File: config.mk
export PLATFORM = ihp-sg13g2
export DESIGN_NAME = jpeg_pipe_ctrl
export DESIGN_NICKNAME = d
export VERILOG_FILES = /design/src/rtl/jpeg_pkg.sv /design/src/rtl/jpeg_valid_delay.sv /design/src/rtl/jpeg_pipe_ctrl.sv
export SDC_FILE = /design/constraint.sdc
export NUM_CORES = 1
export LEC_CHECK = 0
export BUFFER_PORTS_ARGS = -buffer_cell sg13g2_buf_2
export CAP_MARGIN = 40
export CORE_MARGIN = 22
export CORE_UTILIZATION = 35
export DETAILED_ROUTE_END_ITERATION = 7
export GPL_ROUTABILITY_DRIVEN = 0
export GPL_TIMING_DRIVEN = 0
export MAX_ROUTING_LAYER = Metal4
export PLACE_DENSITY_LB_ADDON = 0.12
export SLEW_MARGIN = 0
export SYNTH_ARGS = -nofsm -noshare
export SYNTH_HDL_FRONTEND = slang
export SYNTH_SLANG_ARGS = --single-unit
File: constraint.sdc
create_clock -name clk -period 3.3 [get_ports clk]
set_input_delay 0.495 -clock clk [delete_from_list [all_inputs] [get_ports clk]]
set_output_delay 0.495 -clock clk [all_outputs]
set_load 0.02 [all_outputs]
File: src/rtl/jpeg_pkg.sv
// Shared defaults and state encoding for the JPEG pipeline frame sequencer.
package jpeg_pkg;

  localparam int unsigned DEF_ADDR_W   = 15;
  localparam int unsigned DEF_BLK_ROWS = 8;
  localparam int unsigned DEF_PIPE_LAT = 40;

  typedef enum logic [1:0] {
    ST_IDLE  = 2'd0,
    ST_RUN   = 2'd1,
    ST_DRAIN = 2'd2
  } state_t;

endpackage

File: src/rtl/jpeg_valid_delay.sv
// Fixed-depth single-bit delay line: o_q(t) = i_d(t-DEPTH), with synchronous flush.
module jpeg_valid_delay #(
  parameter int unsigned DEPTH = 40
) (
  input  logic i_clk,
  input  logic i_rst_n,
  input  logic i_clr,
  input  logic i_d,
  output logic o_q
);

  logic [DEPTH-1:0] r_sr;

  always_ff @(posedge i_clk or negedge i_rst_n) begin
    if (!i_rst_n) begin
      r_sr <= '0;
    end else if (i_clr) begin
      r_sr <= '0;
    end else begin
      r_sr[0] <= i_d;
      for (int unsigned i = 1; i < DEPTH; i++) begin
        r_sr[i] <= r_sr[i-1];
      end
    end
  end

  assign o_q = r_sr[DEPTH-1];

endmodule

File: src/rtl/jpeg_pipe_ctrl.sv
// Frame sequencer: issues input row reads, tracks pipeline latency to flag
// valid output rows, and holds the datapath in reset between frames.
module jpeg_pipe_ctrl
  import jpeg_pkg::*;
#(
  parameter int unsigned ADDR_W   = DEF_ADDR_W,
  parameter int unsigned BLK_ROWS = DEF_BLK_ROWS,
  parameter int unsigned PIPE_LAT = DEF_PIPE_LAT
) (
  input  logic                                 clk,
  input  logic                                 reset,
  input  logic                                 start,
  input  logic                                 abort,
  input  logic [ADDR_W-$clog2(BLK_ROWS)-1:0]   num_blocks,
  output logic                                 busy,
  output logic                                 done,
  output logic                                 pipe_rst_n,
  output logic [ADDR_W-1:0]                    cnt,
  output logic                                 rd_en,
  output logic [ADDR_W-1:0]                    rd_addr,
  output logic                                 wr_en,
  output logic [ADDR_W-1:0]                    wr_addr
);

  localparam int unsigned BLK_SHIFT = $clog2(BLK_ROWS);

  state_t              r_state;
  logic [ADDR_W-1:0]   r_total;
  logic                r_busy;
  logic                r_done;
  logic                r_pipe_rst_n;
  logic [ADDR_W-1:0]   r_cnt;
  logic                r_rd_en;
  logic [ADDR_W-1:0]   r_rd_addr;
  logic [ADDR_W-1:0]   r_wr_addr;

  logic [ADDR_W-1:0]   w_total;
  logic [ADDR_W-1:0]   w_last;
  logic                w_wr_en;
  logic                w_wr_final;

  assign w_total    = ADDR_W'(num_blocks) << BLK_SHIFT;
  assign w_last     = r_total - ADDR_W'(1);
  assign w_wr_final = w_wr_en && (r_wr_addr == w_last);

  // Delay line is flushed on abort so no stale rows surface in a later frame.
  jpeg_valid_delay #(
    .DEPTH (PIPE_LAT)
  ) u_valid_delay (
    .i_clk   (clk),
    .i_rst_n (reset),
    .i_clr   (abort),
    .i_d     (r_rd_en),
    .o_q     (w_wr_en)
  );

  always_ff @(posedge clk or negedge reset) begin
    if (!reset) begin
      r_state      <= ST_IDLE;
      r_total      <= '0;
      r_busy       <= 1'b0;
      r_done       <= 1'b0;
      r_pipe_rst_n <= 1'b0;
      r_cnt        <= '0;
      r_rd_en      <= 1'b0;
      r_rd_addr    <= '0;
      r_wr_addr    <= '0;
    end else begin
      r_done <= 1'b0;
      if (abort) begin
        r_state      <= ST_IDLE;
        r_busy       <= 1'b0;
        r_pipe_rst_n <= 1'b0;
        r_cnt        <= '0;
        r_rd_en      <= 1'b0;
        r_rd_addr    <= '0;
        r_wr_addr    <= '0;
      end else begin
        unique case (r_state)
          ST_IDLE: begin
            if (start) begin
              if (num_blocks != '0) begin
                r_total      <= w_total;
                r_state      <= ST_RUN;
                r_busy       <= 1'b1;
                r_pipe_rst_n <= 1'b1;
                r_rd_en      <= 1'b1;
                r_cnt        <= '0;
                r_rd_addr    <= '0;
              end else begin
                r_done <= 1'b1;
              end
            end
          end
          ST_RUN: begin
            r_cnt <= r_cnt + ADDR_W'(1);
            // Last read leaves rd_addr parked on the final row.
            if (r_rd_addr == w_last) begin
              r_rd_en <= 1'b0;
              r_state <= ST_DRAIN;
            end else begin
              r_rd_addr <= r_rd_addr + ADDR_W'(1);
            end
          end
          ST_DRAIN: begin
            r_cnt <= r_cnt + ADDR_W'(1);
          end
          default: begin
            r_state <= ST_IDLE;
          end
        endcase

        // Output-row tracking overrides the state step on the final row.
        if (w_wr_final) begin
          r_done       <= 1'b1;
          r_state      <= ST_IDLE;
          r_busy       <= 1'b0;
          r_pipe_rst_n <= 1'b0;
          r_cnt        <= '0;
          r_rd_en      <= 1'b0;
          r_rd_addr    <= '0;
          r_wr_addr    <= '0;
        end else if (w_wr_en) begin
          r_wr_addr <= r_wr_addr + ADDR_W'(1);
        end
      end
    end
  end

  assign busy       = r_busy;
  assign done       = r_done;
  assign pipe_rst_n = r_pipe_rst_n;
  assign cnt        = r_cnt;
  assign rd_en      = r_rd_en;
  assign rd_addr    = r_rd_addr;
  assign wr_en      = w_wr_en;
  assign wr_addr    = r_wr_addr;

endmodule

* Word level (Yosys, flattened, before mapping)
Index checks and enable logic that the tools add are counted.
** Operators by class
- $add $sub $neg :: 4
- Multiply operators :: 0
- Div/mod/pow operators :: 0
- Order comparisons :: 0
- Eq/ne operators :: 9
- Shifts and indexed selects :: 0
- Multiplexer cells :: 33
- Bitwise logic cells :: 1
- Reductions and logical operators :: 16
** Operators by type and width (count)
- $mux 15 :: 10
- $pmux 15 s2 :: 2
- $add 15x1->15 const B :: 3
- $mux 40 :: 1
- $eq 15x15->1 :: 2
- $ne 4x4->1 const B :: 4
- $reduce_and 4->1 :: 4
- $sub 15x1->15 const B :: 1
- $mux 1 :: 13
- $reduce_bool 12->1 :: 1
- $reduce_bool 3->1 :: 4
- $mux 2 :: 5
- $reduce_bool 4->1 :: 2
- $pmux 2 s3 :: 1
- $reduce_and 3->1 :: 2
- $ne 3x3->1 const B :: 1
- $eq 2x1->1 const B :: 1
- $eq 2x2->1 const B :: 1
- $logic_not 2->1 :: 1
- $pmux 1 s2 :: 1
- $reduce_or 2->1 :: 1
- $logic_and 1x1->1 :: 1
- $not 1->1 :: 1
** Storage, ports and cells
- Register bits after elaboration :: 102
- Latch bits :: 0
- RAM bits :: 0
- Memory bits (read-only) :: 0
- Input bits :: 16
- Memories kept :: 0

* Depth between registers and ports, before layout
- Word-level depth :: 6
- Gate-level depth with buffers :: 12
- Gate-level depth less buffers :: 8

* Hierarchy
From an unflattened synthesis, not the netlist that was laid out.
** Second synthesis, totals
- Cells, all modules :: 661
- Area total of the unflattened synthesis :: 11299.8 um2
** By module, submodules not included
- jpeg_pipe_ctrl :: instances 1, cells an instance 576, area an instance 8605.4 um2, sequential area each 3037.3 um2
- jpeg_valid_delay :: instances 1, cells an instance 85, area an instance 2694.4 um2, sequential area each 1959.6 um2

* Least setup slack after synthesis
No wires, ideal clock.
- Path kind :: in2reg
- From :: input port num_blocks[1]
- To :: register r_total[11]
- Arrival :: 1563 ps
- Slack :: 1615 ps
- Stages :: 9
- Buffers on the path :: 3
- Path through :: nor4_1 -> nand3_1 -> and2_1 -> buf_1 -> nand2_1 -> or2_1 -> buf_1 -> buf_1 -> mux2_1
** On the way
- Word-level cells in the longest chain between the ends :: 2
** Ends and longest elaborated chain
- start: declaration :: line jpeg_pipe_ctrl.sv:14 : input logic [ADDR_W-$clog2(BLK_ROWS)-1:0] num_blocks,
- $reduce_bool 12->1 :: line jpeg_pipe_ctrl.sv:82 : if (num_blocks != '0) begin
- $reduce_and 4->1 (no line)
- end signal: assignment :: line jpeg_pipe_ctrl.sv:83 : r_total <= w_total;
- end: declaration :: line jpeg_pipe_ctrl.sv:28 : logic [ADDR_W-1:0] r_total;
Every way passes these cells.
A chain may end at the register's enable or synchronous reset.

* Final worst setup path
- From :: register r_total[6]
- To :: register r_cnt[13] (netlist: cnt[13])
** On the way
- Word-level cells in the longest chain between the ends :: 5
- Elaborated cells between the ends (all ways) :: 9
- Those cells by class :: add/sub (1); eq/ne (3); mux (2); reduce/logical (3)
** Ends and longest elaborated chain
- $sub 15x1->15 (*) :: line jpeg_pipe_ctrl.sv:43 : assign w_last = r_total - ADDR_W'(1);
- $eq 15x15->1 (*) :: line jpeg_pipe_ctrl.sv:44 : assign w_wr_final = w_wr_en && (r_wr_addr == w_last);
- $logic_and 1x1->1 (*) :: line jpeg_pipe_ctrl.sv:44
- $ne 4x4->1 (no line), or another cell as far along
- $reduce_and 3->1 (no line) / $mux 15 (equally long branches)
- end signal: assignment :: line jpeg_pipe_ctrl.sv:96 : r_cnt <= r_cnt + ADDR_W'(1);
- end signal: assignment :: line jpeg_pipe_ctrl.sv:106 : r_cnt <= r_cnt + ADDR_W'(1);
- end: declaration :: line jpeg_pipe_ctrl.sv:32 : logic [ADDR_W-1:0] r_cnt;
Mark *: on every way between the ends. The rest lies on a longest branch, timed or not.

==> impl_metrics.json <==
{
  "fillers": 1677,
  "syn_to_final_growth_pct": 17.6,
  "cts_tree": "built",
  "grt-ovfl-total": 0,
  "grt_max_degree": 17,
  "skew_ps": 7.62,
  "rows": 43,
  "path_class": "flip-flop to flip-flop",
  "cts.sinks": 102,
  "clkPwrFrac_pct": 35.9,
  "rsz0062_at_grt": "false",
  "finalSetupTns_ps": 0,
  "critPathMostFrequentCell": "buf_1",
  "finalHoldViolCount": 0,
  "routed_via_density": 6.33,
  "path_cells": "buf_4, buf_1, or4_1, nor3_1, nor2_1, nor4_1, nand4_1, nor3_2, or2_1, buf_8, buf_1, buf_8, buf_1, nor2_1",
  "cts_root_buffer": "buf_8",
  "startpoint_type": "flip-flop",
  "cts_made_buffers": 17,
  "die_area_um2": 44300,
  "final_layout_size_suffix_gt1_share_pct": 15.5,
  "slew_headroom_pct": 86.9,
  "core_area_um2": 27000,
  "hold_end": "u_valid_delay.r_sr[17]",
  "max_freq_ghz": 0.402,
  "route.metal3.wl_mm": 10.2,
  "arrival_ps": 2660,
  "syn_area_um2": 9710,
  "syn_inst": 568,
  "worst_hold_path.num_cells": 1,
  "grt_pass1_vias": 4629,
  "rr_endpoint": "cnt[13]",
  "leakagePower_nw": 1030,
  "switchingPower_uw": 554,
  "clock_latency_ps": 300,
  "post-cts-setup-buffers": 0,
  "h-tree-depth": 4,
  "clkTransAtPathRegs_ps": 30,
  "ctsHoldBuffers": 0,
  "drtAntennaViolNets": 0,
  "cpMaxStageDelayCell": "or4_1",
  "portBuffers": 64,
  "wl_metal2_mm": 10.4,
  "antenna_found_initial": 0,
  "avgRoutedWirePerCell_um": 29.7,
  "ys_seq_elements": 102,
  "worst_setup_path_end_kind": "flip-flop",
  "start_util_pct": 36.0,
  "tightest_slew_ps": 330,
  "pin_count": 66,
  "synth_cell_type_count": 33,
  "final_core_util_pct": 42.3,
  "swShare_pct": 17.8,
  "regToRegStartpoint": "r_total[6]",
  "post-route-period-util_pct": 75.5,
  "die_w_um": 211,
  "p_comb_share_pct": 8.7,
  "drtIter0Drc": 236,
  "status": "finished with violations",
  "violations": "max-fanout violations",
  "wirelength_mm": 20.9,
  "crit_fanout": 8,
  "fin_crit_ps": 2490,
  "cp_slowest_stage_delay_ps": 310,
  "wl_metal4_um": 309,
  "syn_nets": 584,
  "ir_worst_vdd_uv": 2130,
  "die_y_um": 211,
  "seq_power_share_pct": 55.4,
  "drv_cap": 0,
  "total_power_mw": 3.12,
  "drv_fanout": 1,
  "route.detailed.drc": 0,
  "cts_buffer_depth": 2,
  "worst-r2r-cell-count": 14,
  "hpwl_mm": 15.8,
  "num_vias": 4454,
  "taps": 0,
  "finalSetupViolations": 0,
  "intPower_mw": 2.56,
  "rrSetupSlack_ps": 810,
  "drv_slew": 0,
  "ys_warn_count": 1,
  "yosysSeqAreaShare_pct": 51.5,
  "hold_start": "u_valid_delay.r_sr[16]",
  "antenna_cells": 0,
  "hold_path_class": "flip-flop to flip-flop",
  "ctsResizeCount": 0,
  "grt_usage_pct": 8.91,
  "syn_area_per_cell_um2": 17.1,
  "critPathRequiredTime_ps": 3470,
  "grt_pass1_wl_mm": 32.3,
  "powerDensity_nw_per_um2": 273,
  "drt-pass1-iter-count": 4,
  "fin_nets": 712
}
-- synth_stat cells --
cell      count  share of area (%)
mux2_1       17                3.2
nor4_2        3               0.67
and2_1       12                1.1
buf_1        25                1.9
nand2b_1     12                1.1
buf_2         7               0.65
o21ai_1      34                3.2
nand3b_1      5               0.65
nor2b_1      50                4.7
a21oi_1      43                4.0
inv_1        24                1.3
or3_1         3               0.39
nor3_2        2               0.34
a22oi_1       9                1.0
buf_8         8                1.9
xnor2_1      18                2.7
nor2_1       52                3.9
xor2_1       16                2.4
buf_4         6               0.90
and4_1       10                1.5
inv_2         1              0.075
nand3_1      13                1.2
nor2_2        1               0.11
dfrbpq_1    102                 51
nand2_1      26                1.9
a21o_1        4               0.52
or4_1         3               0.45
or2_1         5               0.47
nor4_1       10                1.1
a221oi_1      3               0.45
nand4_1      16                1.8
and3_1        7               0.92
nor3_1       21                2.0
-- cell usage in the layout (no fill, tap or decap), drive strengths merged, types with 13 or more instances in the layout --
| master | instances |
|---|---|
| a21oi | 43 |
| dfrbpq | 102 |
| xor2 | 16 |
| inv | 35 |
| nand2 | 26 |
| nor3 | 23 |
| nor4 | 13 |
| xnor2 | 18 |
| nor2b | 50 |
| o21ai | 34 |
| nand3 | 13 |
| nor2 | 53 |
| mux2 | 17 |
| buf | 172 |
| nand4 | 16 |
-- stage by stage --
step | area, um2 | std cells | setup WS (ps) | hold WS (ps)
after floorplan | 9710 | 568 | 1620 | 246
after global placement | 10300 | 632 | 1150 | 249
after detailed placement | 10600 | 677 | 793 | 251
after CTS | 11400 | 704 | 787 | 253
after global routing | 11400 | 704 | 602 | 262
final | 11400 | 704 | 810 | 256
-- area by class of cell --
class | count | area [um2] | area share, %
clock buffer | 17 | 749 | 6.56
multi-input combinational | 395 | 4060 | 35.5
sequential | 102 | 5000 | 43.7
buffer | 46 | 521 | 4.56
clock inverter | 10 | 54.4 | 0.477
inverter | 25 | 138 | 1.21
timing repair buffer | 109 | 907 | 7.94
-- worst max-delay path by stage --
stage                  startpoint           to  slack [ps]  depth (start not counted)
floorplan           num_blocks[1]  r_total[11]        1620                          9
global placement    num_blocks[1]   r_total[7]        1150                         10
detailed placement     r_total[6]      cnt[13]         790                         14
CTS                    r_total[6]      cnt[13]         790                         14
global route           r_total[6]      cnt[13]         600                         14
finish                 r_total[6]      cnt[13]         810                         14
-- sequential cells by signal (all words and copies together), names as in the netlist --
register and flops:
u_valid_delay.r_sr 40, rd_en 1, pipe_rst_n 1, rd_addr 15, wr_addr 15, done 1, r_total 12, cnt 15
r_state 2
-- cell families after synthesis --
group,after synthesis,share of synthesized area [%]
buffers and inverters,71,6.78
AOI/OAI and AO/OA,93,9.17
xor gates and xnor gates,34,5.08
and+or+nand+nor,251,24.3
DFF,102,51.5
muxes,17,3.18
-- power by group through the flow --
stage	clock [mW]	sequential, mW	combinational [mW]
after CTS	1.14	1.73	0.273
after global placement	0	1.74	0.249
after global routing	1.19	1.73	0.298
final	1.12	1.73	0.273
after floorplan	0	1.74	0.176
after detailed placement	0	1.74	0.271
-- critical path: cells and delay by family (launching register included) --
| family | cells | cell delay (ps) |
|---|---|---|
| buffers and inverters | 6 | 920 |
| flip-flops | 1 | 170 |
| AND/OR/NAND/NOR | 8 | 1260 |
-- layer usage --
metal / global-route usage (%) / vias up / part of all wire [%]
Metal1: - / 2289 / -
Metal5: - / - / 0
Metal4: 0.0599 / 0 / 1.5
Metal3: 11.2 / 76 / 49
Metal2: 14.8 / 2089 / 50
(Power assumes the default switching activity.)
